### src/rtl/gates_pairwise_pkg.sv
// ---------------------------------------------------------------------------
// gates_pairwise_pkg
//
// Purpose : Shared types and helpers for the pairwise bit-gate pipeline.
//           Defines the op select encoding and the single-bit gate function
//           used by the combinational core.
//
// Contents:
//   op_t      2-bit op select: AND, OR, XNOR, XOR
//   apply_op  evaluates one gate on a pair of bits
// ---------------------------------------------------------------------------
package gates_pairwise_pkg;

  typedef enum logic [1:0] {
    OP_AND  = 2'b00,
    OP_OR   = 2'b01,
    OP_XNOR = 2'b10,
    OP_XOR  = 2'b11
  } op_t;

  // Single-bit gate selected by op.
  function automatic logic apply_op(op_t op, logic a, logic b);
    logic r;
    case (op)
      OP_AND:  r = a & b;
      OP_OR:   r = a | b;
      OP_XNOR: r = ~(a ^ b);
      default: r = a ^ b;
    endcase
    return r;
  endfunction

endpackage

### src/rtl/gates_pairwise_comb.sv
// ---------------------------------------------------------------------------
// gates_pairwise_comb
//
// Purpose : Purely combinational pairwise gate array.
//           result[i] = OP(in_msg[i], in_msg[i+1]) for i = 0..NBITS-2.
//
// Parameters:
//   NBITS   input width (>= 2); result is NBITS-1 bits wide
//
// Ports:
//   in_msg  in   NBITS     operand bits
//   in_op   in   op_t      gate select
//   result  out  NBITS-1   pairwise result
// ---------------------------------------------------------------------------
module gates_pairwise_comb
  import gates_pairwise_pkg::*;
#(
  parameter int NBITS = 100
) (
  input  logic [NBITS-1:0] in_msg,
  input  op_t              in_op,
  output logic [NBITS-2:0] result
);

  always_comb begin
    result = '0;
    for (int i = 0; i < NBITS - 1; i++) begin
      result[i] = apply_op(in_op, in_msg[i], in_msg[i+1]);
    end
  end

endmodule

### src/rtl/gates_pairwise_pipe.sv
// ---------------------------------------------------------------------------
// gates_pairwise_pipe
//
// Purpose : Two-stage pipelined pairwise bit-gate unit with val/rdy
//           handshakes on both sides and a completed-transfer counter.
//           S0 registers the incoming message and op; the combinational
//           core sits between S0 and S1; S1 registers the result.
//
// Parameters:
//   NBITS   input message width (>= 2); output width is NBITS-1
//   CNTW    width of out_count
//
// Ports:
//   clk        in   1         clock, posedge
//   reset      in   1         asynchronous, active-high reset
//   in_val     in   1         input valid
//   in_rdy     out  1         input ready
//   in_msg     in   NBITS     operand bits
//   in_op      in   2         00 AND, 01 OR, 10 XNOR, 11 XOR
//   out_val    out  1         output valid
//   out_rdy    in   1         consumer ready
//   out_msg    out  NBITS-1   pairwise result
//   out_op     out  2         op that produced out_msg
//   out_count  out  CNTW      completed output transfers, wrapping
//   out_ones   out  clog2(NBITS)  popcount of out_msg
//                             (only with GATES_PAIRWISE_POPCNT_EN defined)
//
// Build option:
//   GATES_PAIRWISE_POPCNT_EN  adds the registered out_ones port.
// ---------------------------------------------------------------------------
module gates_pairwise_pipe
  import gates_pairwise_pkg::*;
#(
  parameter int NBITS = 100,
  parameter int CNTW  = 16
) (
  input  logic                      clk,
  input  logic                      reset,
  input  logic                      in_val,
  output logic                      in_rdy,
  input  logic [NBITS-1:0]          in_msg,
  input  logic [1:0]                in_op,
  output logic                      out_val,
  input  logic                      out_rdy,
  output logic [NBITS-2:0]          out_msg,
  output logic [1:0]                out_op,
`ifdef GATES_PAIRWISE_POPCNT_EN
  output logic [$clog2(NBITS)-1:0]  out_ones,
`endif
  output logic [CNTW-1:0]           out_count
);

  logic             s0_val;
  logic [NBITS-1:0] s0_msg;
  op_t              s0_op;

  logic             s1_val;
  logic [NBITS-2:0] s1_msg;
  op_t              s1_op;

  logic [CNTW-1:0]  count;
  logic [NBITS-2:0] comb_result;
  logic             s1_go;

  // S1 can take new data when empty or when its current content leaves
  // this cycle; S0 can likewise refill when empty or when it moves to S1.
  // Neither ready depends on the valid of the same side.
  assign s1_go  = !s1_val || out_rdy;
  assign in_rdy = !s0_val || s1_go;

  gates_pairwise_comb #(
    .NBITS (NBITS)
  ) u_comb (
    .in_msg (s0_msg),
    .in_op  (s0_op),
    .result (comb_result)
  );

  // Input stage: data loads only on an actual input transfer, so a bubble
  // leaves the last message in place without affecting the output.
  always_ff @(posedge clk or posedge reset) begin
    if (reset) begin
      s0_val <= 1'b0;
      s0_msg <= '0;
      s0_op  <= OP_AND;
    end else if (in_rdy) begin
      s0_val <= in_val;
      if (in_val) begin
        s0_msg <= in_msg;
        s0_op  <= op_t'(in_op);
      end
    end
  end

  // Output stage: holds bit-for-bit while stalled (s1_go low).
  always_ff @(posedge clk or posedge reset) begin
    if (reset) begin
      s1_val <= 1'b0;
      s1_msg <= '0;
      s1_op  <= OP_AND;
    end else if (s1_go) begin
      s1_val <= s0_val;
      if (s0_val) begin
        s1_msg <= comb_result;
        s1_op  <= s0_op;
      end
    end
  end

  // Completed-transfer counter; natural wrap at 2^CNTW.
  always_ff @(posedge clk or posedge reset) begin
    if (reset) begin
      count <= '0;
    end else if (s1_val && out_rdy) begin
      count <= count + 1'b1;
    end
  end

  assign out_val   = s1_val;
  assign out_msg   = s1_msg;
  assign out_op    = s1_op;
  assign out_count = count;

`ifdef GATES_PAIRWISE_POPCNT_EN
  localparam int ONESW = $clog2(NBITS);

  logic [ONESW-1:0] ones_next;
  logic [ONESW-1:0] s1_ones;

  // At most NBITS-1 ones, which always fits in clog2(NBITS) bits.
  always_comb begin
    ones_next = '0;
    for (int i = 0; i < NBITS - 1; i++) begin
      ones_next = ones_next + ONESW'(comb_result[i]);
    end
  end

  // Travels with s1_msg so it shares latency and stall behaviour.
  always_ff @(posedge clk or posedge reset) begin
    if (reset) begin
      s1_ones <= '0;
    end else if (s1_go && s0_val) begin
      s1_ones <= ones_next;
    end
  end

  assign out_ones = s1_ones;
`endif

endmodule

### config.mk
export PLATFORM = asap7
export DESIGN_NAME = gates_pairwise_pipe
export DESIGN_NICKNAME = d
export VERILOG_FILES = /design/src/rtl/gates_pairwise_pkg.sv /design/src/rtl/gates_pairwise_comb.sv /design/src/rtl/gates_pairwise_pipe.sv
export SDC_FILE = /design/constraint.sdc
export NUM_CORES = 1
export LEC_CHECK = 0
export ABC_AREA = 1
export BUFFER_PORTS_ARGS = -buffer_cell BUFx2_ASAP7_75t_R
export CORE_UTILIZATION = 35
export CORNER = BC
export DETAILED_ROUTE_END_ITERATION = 6
export PLACE_DENSITY = 0.64
export SLEW_MARGIN = 10
export SYNTH_ARGS = -nofsm -noshare
export SYNTH_HDL_FRONTEND = slang
export SYNTH_SLANG_ARGS = --single-unit
### constraint.sdc
# times in ps, capacitances in fF
create_clock -name clk -period 650 [get_ports clk]
set_input_delay 130 -clock clk [delete_from_list [all_inputs] [get_ports clk]]
set_output_delay 130 -clock clk [all_outputs]
set_load 1 [all_outputs]
### asap7_excerpts/config.mk
# Excerpt of asap7/config.mk
# The design's config.mk overrides what is set with ?=.
export DONT_USE_CELLS          = *x1p*_ASAP7* *xp*_ASAP7*
export DONT_USE_CELLS          += SDF* ICG*
export IO_PLACER_H             ?= M4
export IO_PLACER_V             ?= M5
export PLACE_DENSITY ?= 0.60
export MIN_ROUTING_LAYER       ?= M2
export MIN_CLK_ROUTING_LAYER   ?= M4
export MAX_ROUTING_LAYER       ?= M7
### asap7_excerpts/tech.lef
# Excerpt of asap7/lef/asap7_tech_1x_201209.lef
LAYER M1
  TYPE ROUTING ;
  DIRECTION VERTICAL ;
  PITCH 0.036 ;
  WIDTH 0.018 ;
END M1
LAYER M2
  TYPE ROUTING ;
  DIRECTION HORIZONTAL ;
  WIDTH 0.018 ;
  PITCH 0.045 0.036 ;
END M2
LAYER M3
  TYPE ROUTING ;
  DIRECTION VERTICAL ;
  PITCH 0.036 ;
  WIDTH 0.018 ;
END M3
LAYER M4
  TYPE ROUTING ;
  DIRECTION HORIZONTAL ;
  PITCH 0.048 ;
  WIDTH 0.024 ;
END M4
LAYER M5
  TYPE ROUTING ;
  DIRECTION VERTICAL ;
  PITCH 0.048 ;
  WIDTH 0.024 ;
END M5
LAYER M6
  TYPE ROUTING ;
  DIRECTION HORIZONTAL ;
  PITCH 0.064 ;
  WIDTH 0.032 ;
END M6
LAYER M7
  TYPE ROUTING ;
  DIRECTION VERTICAL ;
  PITCH 0.064 ;
  WIDTH 0.032 ;
  TYPE ROUTING ;
  DIRECTION VERTICAL ;
END M7
# Excerpt of asap7/lef/asap7sc7p5t_28_R_1x_220121a.lef
SITE asap7sc7p5t
  CLASS CORE ;
  SIZE 0.054 BY 0.270 ;
END asap7sc7p5t
### asap7_excerpts/setRC.tcl
# Excerpt of asap7/setRC.tcl
# kohm/um and fF/um, for estimates until the routed wires are extracted.
set_layer_rc -layer M2 -resistance 4.62311E-02 -capacitance 1.84542E-01
set_layer_rc -layer M3 -resistance 3.63251E-02 -capacitance 1.53955E-01
set_layer_rc -layer M4 -resistance 2.03083E-02 -capacitance 1.89434E-01
set_layer_rc -layer M5 -resistance 1.93005E-02 -capacitance 1.71593E-01
set_layer_rc -layer M6 -resistance 1.18619E-02 -capacitance 1.76146E-01
set_layer_rc -layer M7 -resistance 1.25311E-02 -capacitance 1.47030E-01
set_wire_rc -signal -resistance 3.23151E-02 -capacitance 1.73323E-01
set_wire_rc -clock -resistance 5.13971E-02 -capacitance 1.44549E-01
### asap7_excerpts/cells.lib
/* An excerpt, not the whole library; the values are those that the flow read. Cells: for some kinds
   of gate, the type with the most instances after synthesis of the first run. Some cells of the
   worst setup path after synthesis of the first run are included. Delay tables are given for some
   arcs of that path. The other tables are samples, cut to their first index points. Units and
   nominal conditions, the same in each file, are given once. Everything else is left out. */
/* asap7/lib/NLDM/asap7sc7p5t_AO_RVT_FF_nldm_211120.lib.gz */
library (asap7sc7p5t_AO_RVT_FF_nldm_211120) {
  delay_model : table_lookup;
  capacitive_load_unit (1,ff);
  leakage_power_unit : "1pW";
  time_unit : "1ps";
  voltage_unit : "1V";
  nom_temperature : 0;
  nom_voltage : 0.77;
  operating_conditions (PVT_0P77V_0C) {
    process : 1;
    temperature : 0;
    voltage : 0.77;
  }
  cell (AO21x1_ASAP7_75t_R) {
    area : 0.08748;
    leakage_power () {
      value : 82.0151;
    }
    pin (Y) {
      direction : output;
      function : "(A1 * A2) + (B)";
    }
    pin (A1) {
      direction : input;
      capacitance : 0.620008;
    }
    pin (A2) {
      direction : input;
      capacitance : 0.634173;
    }
    pin (B) {
      direction : input;
      capacitance : 0.634463;
    }
  }
}
/* asap7/lib/NLDM/asap7sc7p5t_INVBUF_RVT_FF_nldm_220122.lib.gz */
library (asap7sc7p5t_INVBUF_RVT_FF_nldm_211120) {
  cell (INVx1_ASAP7_75t_R) {
    area : 0.04374;
    leakage_power () {
      value : 32.6162;
    }
    pin (Y) {
      direction : output;
      function : "!A";
    }
    pin (A) {
      direction : input;
      capacitance : 0.683716;
    }
  }
}
/* asap7/lib/NLDM/asap7sc7p5t_SIMPLE_RVT_FF_nldm_211120.lib.gz */
library (asap7sc7p5t_SIMPLE_RVT_FF_nldm_250407) {
  lu_table_template (delay_template_7x7) {
    variable_1 : input_net_transition;
    variable_2 : total_output_net_capacitance;
  }
  cell (NAND2x1_ASAP7_75t_R) {
    area : 0.08748;
    pin (Y) {
      direction : output;
      function : "(!A) + (!B)";
      timing () {
        related_pin : "B";
        timing_sense : negative_unate;
        timing_type : combinational;
        cell_rise (delay_template_7x7) {
          index_1 ("5, 10, 20, 40, 80, 160, 320");
          index_2 ("0.72, 1.44, 2.88, 5.76, 11.52, 23.04, 46.08");
          values ( \
            "6.22961, 8.31209, 12.2772, 19.9626, 35.14, 65.3641, 125.764", \
            "7.80387, 9.91639, 13.8902, 21.6295, 36.8554, 67.1283, 127.512", \
            "10.0462, 12.84, 17.2648, 25.0184, 40.2995, 70.6058, 131.058", \
            "13.3297, 16.99, 22.7989, 31.8865, 47.2529, 77.6117, 138.115", \
            "18.2496, 23.0692, 30.6842, 42.7136, 61.0688, 91.7357, 152.261", \
            "25.8527, 32.0535, 42.1948, 58.0262, 82.2779, 119.461, 180.477", \
            "38.1517, 46.3585, 59.5284, 80.5217, 112.785, 161.697, 236.168" \
          );
        }
      }
    }
    pin (A) {
      direction : input;
      capacitance : 1.07898;
    }
    pin (B) {
      direction : input;
      capacitance : 1.08055;
    }
  }
  cell (NOR2x1_ASAP7_75t_R) {
    area : 0.08748;
    pin (Y) {
      direction : output;
      function : "(!A * !B)";
      timing () {
        related_pin : "B";
        timing_sense : negative_unate;
        timing_type : combinational;
        cell_fall (delay_template_7x7) {
          index_1 ("5, 10, 20, 40, 80, 160, 320");
          index_2 ("0.72, 1.44, 2.88, 5.76, 11.52, 23.04, 46.08");
          values ( \
            "5.76459, 7.58798, 11.061, 17.8188, 31.1867, 57.8425, 111.108", \
            "7.09374, 9.07232, 12.5792, 19.3799, 32.7821, 59.4597, 112.744", \
            "8.81029, 11.4265, 15.6103, 22.5113, 35.9617, 62.696, 115.993", \
            "11.1162, 14.5169, 20.0074, 28.5541, 42.3803, 69.1332, 122.453", \
            "14.1667, 18.6409, 25.8586, 37.1815, 54.4579, 82.1005, 135.469", \
            "18.2503, 24.149, 33.5791, 48.4299, 71.3225, 106.142, 161.47", \
            "23.5388, 31.4111, 43.8414, 63.4648, 93.5587, 139.744, 209.659" \
          );
        }
      }
    }
    pin (A) {
      direction : input;
      capacitance : 1.08944;
    }
    pin (B) {
      direction : input;
      capacitance : 1.10419;
    }
  }
}
/* asap7/lib/NLDM/asap7sc7p5t_SEQ_RVT_FF_nldm_220123.lib */
library (asap7sc7p5t_SEQ_RVT_FF_nldm_220123) {
  power_lut_template (passive_power_template_7x1) {
    variable_1 : input_transition_time;
  }
  cell (DFFASRHQNx1_ASAP7_75t_R) {
    area : 0.37908;
    leakage_power () {
      value : 190.671;
    }
    pin (QN) {
      direction : output;
      function : "IQN";
    }
    pin (CLK) {
      direction : input;
      capacitance : 0.503152;
      internal_power () {
        when : "(!D * !RESETN * !SETN * !QN)";
        rise_power (passive_power_template_7x1) {
          index_1 ("5, 10");
          values ( \
            "0.3345, 0.32966" \
          );
        }
      }
    }
    pin (D) {
      direction : input;
      capacitance : 0.623429;
    }
    pin (RESETN) {
      direction : input;
      capacitance : 0.802909;
    }
    pin (SETN) {
      direction : input;
      capacitance : 1.16446;
    }
    ff (IQN,IQNN) {
      clear : "!SETN";
      clocked_on : "CLK";
      next_state : "!D";
      preset : "!RESETN";
    }
  }
}
* Cells and area after synthesis of the first run, for the excerpt's cell types
Instances and area:
- DFFASRHQNx1 | count 221, total area 83.777 um^2
- AO21x1 | count 205, total area 17.933 um^2
- INVx1 | count 180, total area 7.873 um^2
- NOR2x1 | count 108, total area 9.448 um^2
- NAND2x1 | count 60, total area 5.249 um^2
- types not in the excerpt (18) | count 414, total area 52.226 um^2
- all cells | count 1188, total area 176.505 um^2

* Cell delays on the worst setup path before layout of the first run
No wires, ideal clock.
Start of the path: path kind input to output, arrival at the input port 130.0 ps
Arcs:
- NOR2x1 | arc B->Y, edges rise->fall, input transition 0.0 ps, fanout 2, load 1.69 fF, cell delay 6.7 ps
- NAND2x1 | arc B->Y, edges fall->rise, input transition 19.0 ps, fanout 4, load 2.93 fF, cell delay 17.1 ps
- BUFx3 | arc A->Y, edges rise->rise, input transition 23.6 ps, fanout 10, load 6.65 fF, cell delay 21.9 ps
- BUFx3 | arc A->Y, edges rise->rise, input transition 16.7 ps, fanout 10, load 6.87 fF, cell delay 20.5 ps
At the end point: arrival time 196.1 ps, required time 520.0 ps, setup slack 323.9 ps

==> results of run 1 <==
-- worst max-delay path, delay by kind of cell --
kind,cells,cell delay (ps)
AO/OA/AOI/OAI,2,83
buffers and inverters,4,152
-- worst max path at each step --
stage                     startpoint           end
after detailed placement     out_rdy   out_msg[19]
after global routing         out_rdy   out_msg[94]
final                        out_rdy   out_msg[93]
after CTS                    out_rdy   out_msg[19]
after global placement       out_rdy   out_msg[17]
after floorplan                reset  out_count[0]
-- cells in the mapped netlist --
| library cell | count | area share |
|---|---|---|
| OA21x2 | 47 | 0.027 |
| NOR2x1 | 108 | 0.054 |
| NAND2x1 | 60 | 0.030 |
| BUFx3 | 9 | 0.0045 |
| OR4x1 | 1 | 0.00058 |
| TIEHIx1 | 1 | 0.00025 |
| BUFx2 | 51 | 0.021 |
| DFFASRHQNx1 | 221 | 0.47 |
| INVx2 | 1 | 0.00033 |
| NAND3x1 | 6 | 0.0055 |
| OAI22x1 | 99 | 0.082 |
| NOR2x2 | 1 | 0.00083 |
| INVx3 | 1 | 0.00041 |
| XOR2x2 | 112 | 0.10 |
| AOI211x1 | 11 | 0.011 |
| NOR3x1 | 1 | 0.00091 |
| AND2x2 | 4 | 0.0020 |
| BUFx4f | 2 | 0.0013 |
| INVx1 | 180 | 0.045 |
| AO21x1 | 205 | 0.10 |
| AOI21x1 | 1 | 0.00066 |
| AND3x1 | 56 | 0.028 |
| BUFx6f | 10 | 0.0083 |
-- power by group through the flow --
stage          combinational [mW]  clock, mW  sequential (mW)
6_report                    0.713      0.403            0.733
3_5_place_dp                0.716          0            0.743
4_1_cts                     0.717      0.410            0.734
5_1_grt                     0.751      0.424            0.742
3_3_place_gp                0.709          0            0.743
2_1_floorplan               0.555          0            0.732
-- registers in the layout, indices dropped and copies added (netlist names) --
signal     count
out_msg       99
s0_op          2
s0_val         1
out_val        1
out_count     16
s0_msg       100
out_op         2
-- through the flow --
step	total power, mW	hold WS (ps)	utilization	area, sq um
final	1.848	39.35	0.4201	208.4
after global routing	1.917	40.22	0.4201	208.4
after CTS	1.861	39.66	0.4194	208.1
after detailed placement	1.459	38.86	0.4084	202.6
after global placement	1.452	39.22	0.4084	202.6
after floorplan	1.287	37.90	-	186.1
-- cells by family (layout without fill, tap and decap cells) --
| logic type | Yosys count | after routing |
|---|---|---|
| AO/OA/AOI/OAI | 363 | 363 |
| XOR/XNOR | 112 | 112 |
| buffers and inverters | 254 | 442 |
| flip-flops | 221 | 221 |
| other | 1 | 221 |
| AND/OR/NAND/NOR | 237 | 237 |
-- per-layer routing --
layer  up-vias  track usage  wire [um]
M1        4433            -          -
M4         140      0.02083        396
M7           -            0          0
M3         728       0.1710       1986
M5           0      0.01540        138
M6           0            0          0
M2        6862       0.1918       1565
-- layout make-up --
| cell class | instances | area, sq um |
|---|---|---|
| clock buffers | 19 | 4.870 |
| inverters | 182 | 8.048 |
| tie cells | 221 | 9.667 |
| fillers | 2441 | 287.7 |
| clock inverters | 4 | 0.6124 |
| multi-input cells | 712 | 78.67 |
| repair buffers | 237 | 17.99 |
| flip-flops and latches | 221 | 83.78 |
| well taps | 164 | 4.782 |
==> results.md, run 1 <==
- The path category of the worst min-delay check is reg2reg.
- For this run, the number of Yosys warnings is 1.
- Counting every sink on the clock net gives 221.
- The maximum clock frequency is 2589 MHz.
- The sequential fraction of the synthesis area is 0.4746.
- The final setup TNS is 0 ps.
- Dividing the detail-routed wire length by the instance count gives 2.322 um.
- Of the total power, the clock network draws 0.218.
- The post-CTS setup buffer count is 0.
- The number of placed I/O pins is 225.
- The type of the worst setup path is in2reg.
- The synthesized-area fraction occupied by and/or/nand/nor cells is 0.1208.
- The floorplan step set the die width to 24.46 um.
- The count of hold-fix buffers inserted at cts is 0.
- Entering global routing, the biggest net connects 136 pins.
- The largest driver fanout on the critical path is 61.
- The first detailed-routing pass took 4 iterations.
- At the end of the flow, the number of nets in the layout was 1695.
- Along the worst hold path, the cell count comes to 1.
- Summed over all nets, the half-perimeter wirelength after detailed placement is 2656 um.
- The longest clock path from root to sink contains 3 buffers.
- For hold timing, the worst endpoint is out_msg[13].
- The diode insertion count for antenna repair is 0.
- The floorplan step defined a die boundary enclosing 598.1 sq um.
- The tool flagged a number of max-cap violations equal to 0.
- The most common library cell in the layout ignoring fill and taps is BUFx2.
- For the worst flop-to-flop path, the logic depth is 5.
- After the flow finishes, the layout carries non-filler instances totaling 1760.
- From synthesis to final layout, the design area changed by 18.08%.
- The residual DRC count is 0.
- Setup repair after global routing left no endpoint under its margin.
- The ratio of routed vias to standard cells is 6.911.
- The worst-case IR drop observed on VDD is 2.498 mV.
- The share of total power dissipated in sequential elements is 0.396.
- In the final layout, the share of cells above drive strength 1 is 0.2701.
- The worst register-to-register path ends at out_msg[93].
- The number of synthesized register bits is 221.
- The delay of the slowest critical-path stage is 78 ps.
- In this run the power spent charging and discharging nets is 0.6572 mW.
- The final hold violation count came to 0.
- The worst reg-to-reg setup slack is 293 ps.
- The area share of fa/ha/maj cells after synthesis is 0.
- The worst slack at placement is 220.2 ps.
- The number of buffers created by CTS is 14.
- The max-slew violation count is 0.
- By area, the combinational part of the netlist is dominated by compound AO/OA/AOI/OAI gates.
- The analysis attributes to cell leakage a power of 96.30 nW.
- Summed over all layers, the routed wires come to 4086 um.
- The critical hold path startpoint is out_msg[13].
- The required time reported for the critical path endpoint is 696 ps.
- TritonCTS built the clock tree.
- The quantity of gates resized following cts is 0.
- The share of total power dissipated in combinational logic is 0.386.
- The arrival time at the worst endpoint is 432 ps.
- The row count is 82.
- The global router's overall resource usage is 0.08186.
- In this run the remaining antenna-violating nets after routing total 0.
- The slew at the pin closest to its max-slew limit is 228.9 ps.
- For this block, the initial DRC count from the detailed router was 273.
- The smallest setup slack after layout is 263.7 ps.
- The switching fraction of total power is 0.3555.
- The area inside the core boundary is 496.2 sq um.
- Internal power comes to 1.191 mW.
- The compound-cell area share of the yosys netlist was 0.2221.
- The via count of the first global-routing pass is 11470.
- Clock tree synthesis selected as its root buffer the cell BUFx8.
- The launching element type of the critical path is an input port.
- Global routing finished with a remaining overflow of 0.
- The die boundary height is 24.46 um.
- The gate count of the mapped netlist is 1188.
- The later-pin clock latency in the skew report is 64 ps.
- The worst setup path is captured at a flip-flop.
- Leaving out fill and tap cells, the most frequent cells in the layout are BUFx2 (226), DFFASRHQNx1 (221), TIEHIx1 (221).
- The number of different library cells used by synthesis comes to 23.
- In this run the cell area of the synthesized design comes to 176.5 sq um.
- Setup violations remaining at the end of the flow were counted as 0.
- After detailed placement, the design holds a cell count of 1736.
- The worst clock skew is 5.696 ps.
- The critical path goes through BUFx2, INVx1, AO21x2, INVx4, BUFx6f, OAI22x1.
- The global-route wire length before repair is 6247 um.
- The fraction of the cycle the final worst path needs is 0.5943.
- The initial utilization of the core area, before any placement, comes to 0.3557.
- Of the total synthesized cell area, the portion taken by XOR and XNOR cells is 0.1018.
- The worst register-to-register path begins at out_val.
- Buffers placed on the I/O ports in this run total 224.
- The cell at the slowest stage of the critical path is INVx4.
- After clock tree synthesis, the clock-pin slew on the worst setup and hold paths is 13 ps.
- The synthesized area per cell is 0.1486 sq um.
- The minimum clock period after layout is 386.3 ps.
- The flow ran to the end, and the final reports show no timing, DRC or antenna violations.
- The number of vias after detailed routing is 12160.
- Routability-driven placement finished with a final weighted congestion of 0.5395.
- In this run the power density over the cells is 8869 nW/um^2.
- The relative slew slack is 0.2846.
- The maximum level of the CTS H-tree is 1.
No activity file was read; power rests on OpenSTA's default activity.
==> run 2, diff against run 1 <==
--- a/config.mk
+++ b/config.mk
@@ -10,7 +10,7 @@
 export CORE_UTILIZATION = 35
 export CORNER = BC
 export DETAILED_ROUTE_END_ITERATION = 6
-export PLACE_DENSITY = 0.64
+export PLACE_DENSITY = 0.65
 export SLEW_MARGIN = 10
 export SYNTH_ARGS = -nofsm -noshare
 export SYNTH_HDL_FRONTEND = slang
==> constraint.sdc (replaced) <==
# times in ps, capacitances in fF
create_clock -name clk -period 338 [get_ports clk]
set_input_delay 67.6 -clock clk [delete_from_list [all_inputs] [get_ports clk]]
set_output_delay 67.6 -clock clk [all_outputs]
set_load 1 [all_outputs]
==> run 2 against run 1 <==
Clock power grew 100%; global-route usage is essentially flat; wire length shrank 0.42%; final cell count grew 0.85%; sequential power grew 92%; first-iteration DRC count shrank 19%; critical endpoint is now in_rdy; worst hold slack lost 30 ps; sequential share of layout area shrank 0.34 points; register-to-register slack lost 180 ps; critical path type is now reg2out; critical path depth shrank 2.
==> results.md, run 2 (synthesis results as in run 1) <==
- The worst slack at placement is 89.07 ps.
- The proportion of layout cells with a drive suffix above 1 is 0.2768.
- Adding up every negative setup slack in the final design gives 0 ps.
- The overall die area is 598.1 sq um.
- In this run the post-CTS setup repair buffer count came out at 0.
- The placed wire-length estimate is 2758 um.
- Summing all placed instances gives a cell area of 204.3 sq um.
- The number of vias after detailed routing is 12180.
- During I/O placement, the number of pins put on the boundary was 225.
- On the final layout, the worst clock skew is 6.648 ps.
- The clock tree from TritonCTS is built.
- STA puts the critical path data required time at 270 ps.
- More flip-flops sit in one register than any other, and that register is s0_msg.
- The pin count of the biggest net entering global routing is 101.
- TritonCTS created 14 clock buffers.
- The largest driver fanout on the critical path is 57.
- The smallest setup slack after layout is 38.04 ps.
- The final hold violation count is 0.
- The count of hold-fix buffers inserted at cts is 0.
- Static timing analysis puts the maximum clock frequency at 3334 MHz.
- The kind of capture point of the worst setup path is a primary output.
- The routed wire length is 4069 um.
- The diode insertion count for antenna repair is 0.
- The critical path is of the reg2out type.
- The number of iterations in the first detailed-routing pass is 4.
- The path category of the worst min-delay check is in2async.
- The total setup violations reported at the end of the flow is 0.
- The ratio of routed vias to standard cells is 6.859.
- The max-slew violation count is 0.
- The leakage power of the design is 98.10 nW.
- The routed length per instance is 2.292 um.
- CTS built an H-tree with a depth of 1.
- The post-detailed-route count of antenna-violating nets is 0.
- The floorplan step defined a core boundary enclosing 496.2 sq um.
- The via count of the first global-routing pass came to 11610.
- The worst setup path is launched from a flip-flop.
- The relative slew slack is 0.5091.
- The minimum clock period after layout is 300.0 ps.
- The initial standard-cell utilization of the core is 0.3557.
- Buffers placed on the I/O ports in this run total 224.
- The register with the most flip-flops in the layout has 100 of them.
- Relative to the synthesized area, the layout overhead comes to 19.09%.
- The global-route wire length before repair is 6218 um.
- Leaving out fill and tap cells, the most frequent cells in the layout are BUFx2 (225), DFFASRHQNx1 (221), TIEHIx1 (221).
- The slew at the pin closest to its max-slew limit is 157.1 ps.
- The count of routing violations after the opening detailed-route iteration is 220.
- The flow ran to the end, and the final reports show no timing, DRC or antenna violations.
- IR analysis of the VDD net gives a maximum drop of 5.114 mV.
- The cell area power density is 17050 nW/um^2.
- Setup repair after global routing left no endpoint under its margin.
- In the global route stage, overall resource usage came out at 0.08174.
- The clock passes through at most 3 buffers.
- The final weighted congestion in routability-driven placement is 0.5461.
- The total non-filler cell area in the finished layout is 210.2 sq um.
- The root buffer cell chosen for the clock tree is BUFx8.
- Post-CTS repair changed the size of 0 cells.
- For this design, the sink count on the clock tree is 221.
- The die boundary height is 24.46 um.
- Of the available clock period, the critical path in the final layout requires 0.8875.
- The horizontal die dimension is 24.46 um.
- The floorplan has 82 rows.
- The clock-pin slew on the worst setup and hold paths is 17 ps.
- The final net count is 1709.
- The end-of-flow core utilization is 0.4237.
- The total congestion overflow is 0.
- The worst hold slack across all endpoints is 9.425 ps.
- The number of violations of the max-capacitance limit is 0.
- For this run, design rule violations remaining after detail routing come to 0.
- The later-pin clock latency in the skew report is 64 ps.
- Leaving out fill and tap cells, the most frequent cell in the layout is BUFx2.
- The arrival time at the worst endpoint is 232 ps.
==> run 2: cell count changes in the layout (fill, tap and decap cells not counted) <==
cell	before	now
BUFx3	7	14
BUFx6f	5	12
BUFx12	0	2
BUFx2	226	225
CKINVDCx5p33	1	0
INVx3	1	2
==> run 2: layout make-up <==
class / count / area, sq um
sequential: 221 / 83.78
timing repair buffer: 251 / 19.62
clock buffer: 20 / 5.263
inverter: 182 / 8.063
tie: 221 / 9.667
fill: 2439 / 286.0
clock inverter: 4 / 0.3499
multi-input combinational: 712 / 78.67
tap: 164 / 4.782
==> run 2: layer usage <==
layer  routed length [um]  up-vias  GRT usage
M5                    149        0    0.01697
M6                      0        0          0
M7                      0        -          0
M4                    376      144    0.02221
M3                   1977      672     0.1671
M2                   1566     6897     0.1930
M1                      -     4462          -
==> run 2: worst paths after layout <==
check / slack (ps) / cells after the start / end / startpoint
min reg2reg: 39 / 1 / out_msg[10] / out_msg[10]
min: 9 / 2 / s0_msg[3] / reset
min in group clk: 15 / 2 / s0_msg[0] / in_msg[0]
max in group asynchronous: 224 / 4 / s0_msg[65] / reset
max: 38 / 4 / in_rdy / out_val
max reg2reg: 111 / 5 / out_msg[36] / out_val
==> run 2: worst max-delay path, stage by stage, from the launching register on <==
cell and delay [ps]:
DFFASRHQNx1 55, NOR2x1 22, NAND2x2 16, BUFx6f 30, BUFx2 26
==> run 2: power breakdown <==
| part | total [mW] | switching [mW] | internal (mW) |
|---|---|---|---|
| Clock | 0.807 | 0.367 | 0.440 |
| Combinational | 1.37 | 0.673 | 0.699 |
| Sequential | 1.41 | 0.225 | 1.18 |
==> run 2: per-stage QoR <==
| step | instances | total power [mW] |
|---|---|---|
| floorplan | 1408 | 2.465 |
| global placement | 1750 | 2.787 |
| detailed placement | 1750 | 2.802 |
| CTS | 1774 | 3.606 |
| global route | 1775 | 3.715 |
| finish | 1775 | 3.585 |
==> run 3, diff against run 2 <==
==> constraint.sdc (replaced) <==
# times in ps, capacitances in fF
create_clock -name clk -period 338 [get_ports clk]
set_input_delay 67.6 -clock clk [delete_from_list [all_inputs] [get_ports clk]]
set_output_delay 67.6 -clock clk [all_outputs]
set_load 5 [all_outputs]
==> run 3 against run 2 <==
Register-to-register slack got worse by 36 ps; sequential share of layout area increased by 0.11 points; via count increased by 1.4%; utilization decreased by 0.11 points; maximum frequency increased by 14%; critical endpoint is now out_msg[38]; die area unchanged; first-iteration DRC count increased by 5.9%; final cell count decreased by 0.17%; non-clock buffer count decreased by 2; worst hold slack improved by 5.7 ps.
==> results.md, run 3 (synthesis results as in run 1) <==
- CTS built an H-tree with a depth of 1.
- The multi-input combinational cell area is 78.67 sq um.
- The cell area power density is 18260 nW/um^2.
- The library cell used most frequently in the layout, excluding fill and tap cells, is BUFx2.
- The count of buffering cells on the critical path with inverters included is 3.
- After floorplanning, the core was divided into 82 placement rows.
- The routed wire length is 4170 um.
- The ratio of routed vias to standard cells is 6.967.
- The first global-routing pass estimated 6269 um of wire.
- The wire-length estimate of the detail-placed layout is 2810 um.
- The global router's overall resource usage is 0.08250.
- The worst setup path is captured at a flip-flop.
- In the final routing, the length of wire on M2 measures 1607 um.
- TritonCTS built the clock tree.
- The number of buffers created by CTS is 14.
- Clock-pin slew was measured on the worst setup and hold paths at 20 ps.
- The detailed-routed wire length on M3 is 1989 um.
- The largest individual stage delay along the critical path comes from the cell DFFASRHQNx1.
- The run finished with clean final reports.
- After detailed routing, the average wire length per cell comes to 2.353 um.
- STA classifies the critical path startpoint as a flip-flop.
- Summed over all cells, the static leakage comes to 97.54 nW.
- The cell sitting at the root of the clock tree is a BUFx8.
- Hold repair after CTS inserted 0 buffers.
- STA puts the critical path data arrival time at 309 ps.
- The via count of the first global-routing pass is 11420.
- Traced cell by cell, the critical path runs through INVx2, AO21x2, INVx4, BUFx6f, OAI22x1.
- Setup repair after global routing left no endpoint under its margin.
- The proportion of layout cells with a drive suffix above 1 is 0.2755.
- For this design the total switching power over the nets is 1.520 mW.
- The filler cell count is 2414.
- For the final database, setup skew stands at 7.716 ps.
- The required time reported for the critical path endpoint is 384 ps.
- The sequential cell area is 83.78 sq um.
- The die covers 598.1 sq um.
- The number of buffers added on ports is 224.
- Before antenna repair, the detailed router went through 4 iterations.
- Once the clock tree was built, the resizer swapped 0 gates to a different size.
- The post-detailed-route count of antenna-violating nets is 0.
- In the final timing run, aggregate negative setup slack is 0 ps.
- The detailed router finished its first iteration with 233 violations.
- Of the total power, the clock network draws 0.205.
- Grouping stages by cell kind, the critical path spends the most delay in buffers and inverters.
- The fraction of the cycle the final worst path needs is 0.7782.
- Internal power comes to 2.308 mW.
- For this run, the slowest stage of the critical path takes 57 ps.
- The total congestion overflow is 0.
- The residual DRC count is 0.
- The final hold violation count was 0.
- After floorplanning, the core was sized to cover 496.2 sq um.
- IR analysis of the VDD net gives a maximum drop of 5.174 mV.
- The horizontal die dimension is 24.46 um.
- Of the total power, registers draw 0.368.
- The tightest min-delay check is of the in2async type.
- Of the total power, combinational logic draws 0.427.
- The die boundary height is 24.46 um.
- The number of violations of the max-capacitance limit is 0.
- The M4 routed wirelength is 442 um.
- The number of flip-flops in the largest register is 100.
- After the last flow step, the layout net total stands at 1707.
- Based on the critical path, the design can be clocked at up to 3802 MHz.
- At the pin with the least slew margin, the transition time is 160.5 ps.
- The minimum clock period after layout is 263.0 ps.
- Of the total power, the share spent switching nets is 0.3970.
- Leaving out fill and tap cells, the most frequent cells in the layout are BUFx2 (227), DFFASRHQNx1 (221), TIEHIx1 (221).
- Total power for the finished layout comes to 3.828 mW.
- The largest buffer count on any clock path is 3.
- At the later pin of the worst-skew pair, clock insertion delay measures 65 ps.
- The max-slew violation count is 0.
- For this configuration, the core starts out at a cell density of 0.3557.
- The largest driver fanout on the critical path is 40.
- In this run the tightest slew margin relative to its limit is 0.4985.
- From synthesis to final layout, the design area changed by 18.78%.
- The number of vias after detailed routing is 12350.
- The worst setup path is of the reg2reg kind.
- At the end of routability-driven placement, the weighted congestion stood at 0.5381.
- The largest register by flop count is s0_msg.
- Clock tree synthesis found a total of 221 sinks.
- Entering global routing, the biggest net connects 101 pins.
- The total setup violations reported at the end of the flow is 0.
- The number of antenna diodes in the final layout is 0.
- The post-CTS setup buffer count is 0.
- For this design the top-level I/O count stands at 225.
==> run 3: cell types whose count changed in the layout (fill, tap and decap cells not counted), sizes merged <==
cell / change
BUF: -1
INV: -2
==> run 3: power by group through the flow <==
stage          registers (mW)  logic (mW)  clock network, mW
2_1_floorplan            1.40        1.32                  0
3_3_place_gp             1.43        1.62                  0
3_5_place_dp             1.43        1.64                  0
4_1_cts                  1.41        1.64              0.793
5_1_grt                  1.42        1.70              0.824
6_report                 1.41        1.63              0.785
==> run 3: per-layer routing <==
metal / global-route usage / part of all wire
M7: 0 / 0
M6: 0 / 0
M5: 0.01636 / 0.031
M4: 0.02266 / 0.11
M3: 0.1671 / 0.48
M2: 0.1974 / 0.39
==> run 3: final cells by class <==
| type | count | area share |
|---|---|---|
| Clock buffer | 21 | 0.02469 |
| Clock inverter | 2 | 0.0008345 |
| Inverter | 182 | 0.03846 |
| Multi-Input combinational cell | 712 | 0.3753 |
| Sequential cell | 221 | 0.3996 |
| Tap cell | 164 | 0.02281 |
| Tie cell | 221 | 0.04611 |
| Timing Repair Buffer | 249 | 0.09222 |
==> run 3: stage by stage <==
step	area (sq um)	util	hold slack, ps	cells	setup WS, ps
final	209.6	0.4225	15.17	1772	74.98
after floorplan	186.1	-	37.90	1408	65.32
after CTS	209.6	0.4225	13.07	1772	79.70
after global routing	209.6	0.4225	12.06	1772	73.51
after global placement	204.3	0.4118	38.92	1749	71.44
after detailed placement	204.3	0.4118	39.04	1749	67.74
==> run 3: worst reg2reg max path: stages (launching register included) <==
cell and delay, ps:
DFFASRHQNx1 57, INVx2 14, AO21x2 34, INVx4 49
BUFx6f 58, OAI22x1 31
==> run 3: path summary, 6_finish.rpt <==
path,start,endpoint,slack [ps],cells past startpoint
hold reg to reg,out_msg[16],out_msg[16],40,1
max in group asynchronous,reset,out_msg[52],221,3
hold / removal,reset,out_count[0],15,2
setup reg to reg,out_val,out_msg[38],75,5
setup / recovery,out_val,out_msg[38],75,5
min in group clk,in_msg[30],s0_msg[30],17,2
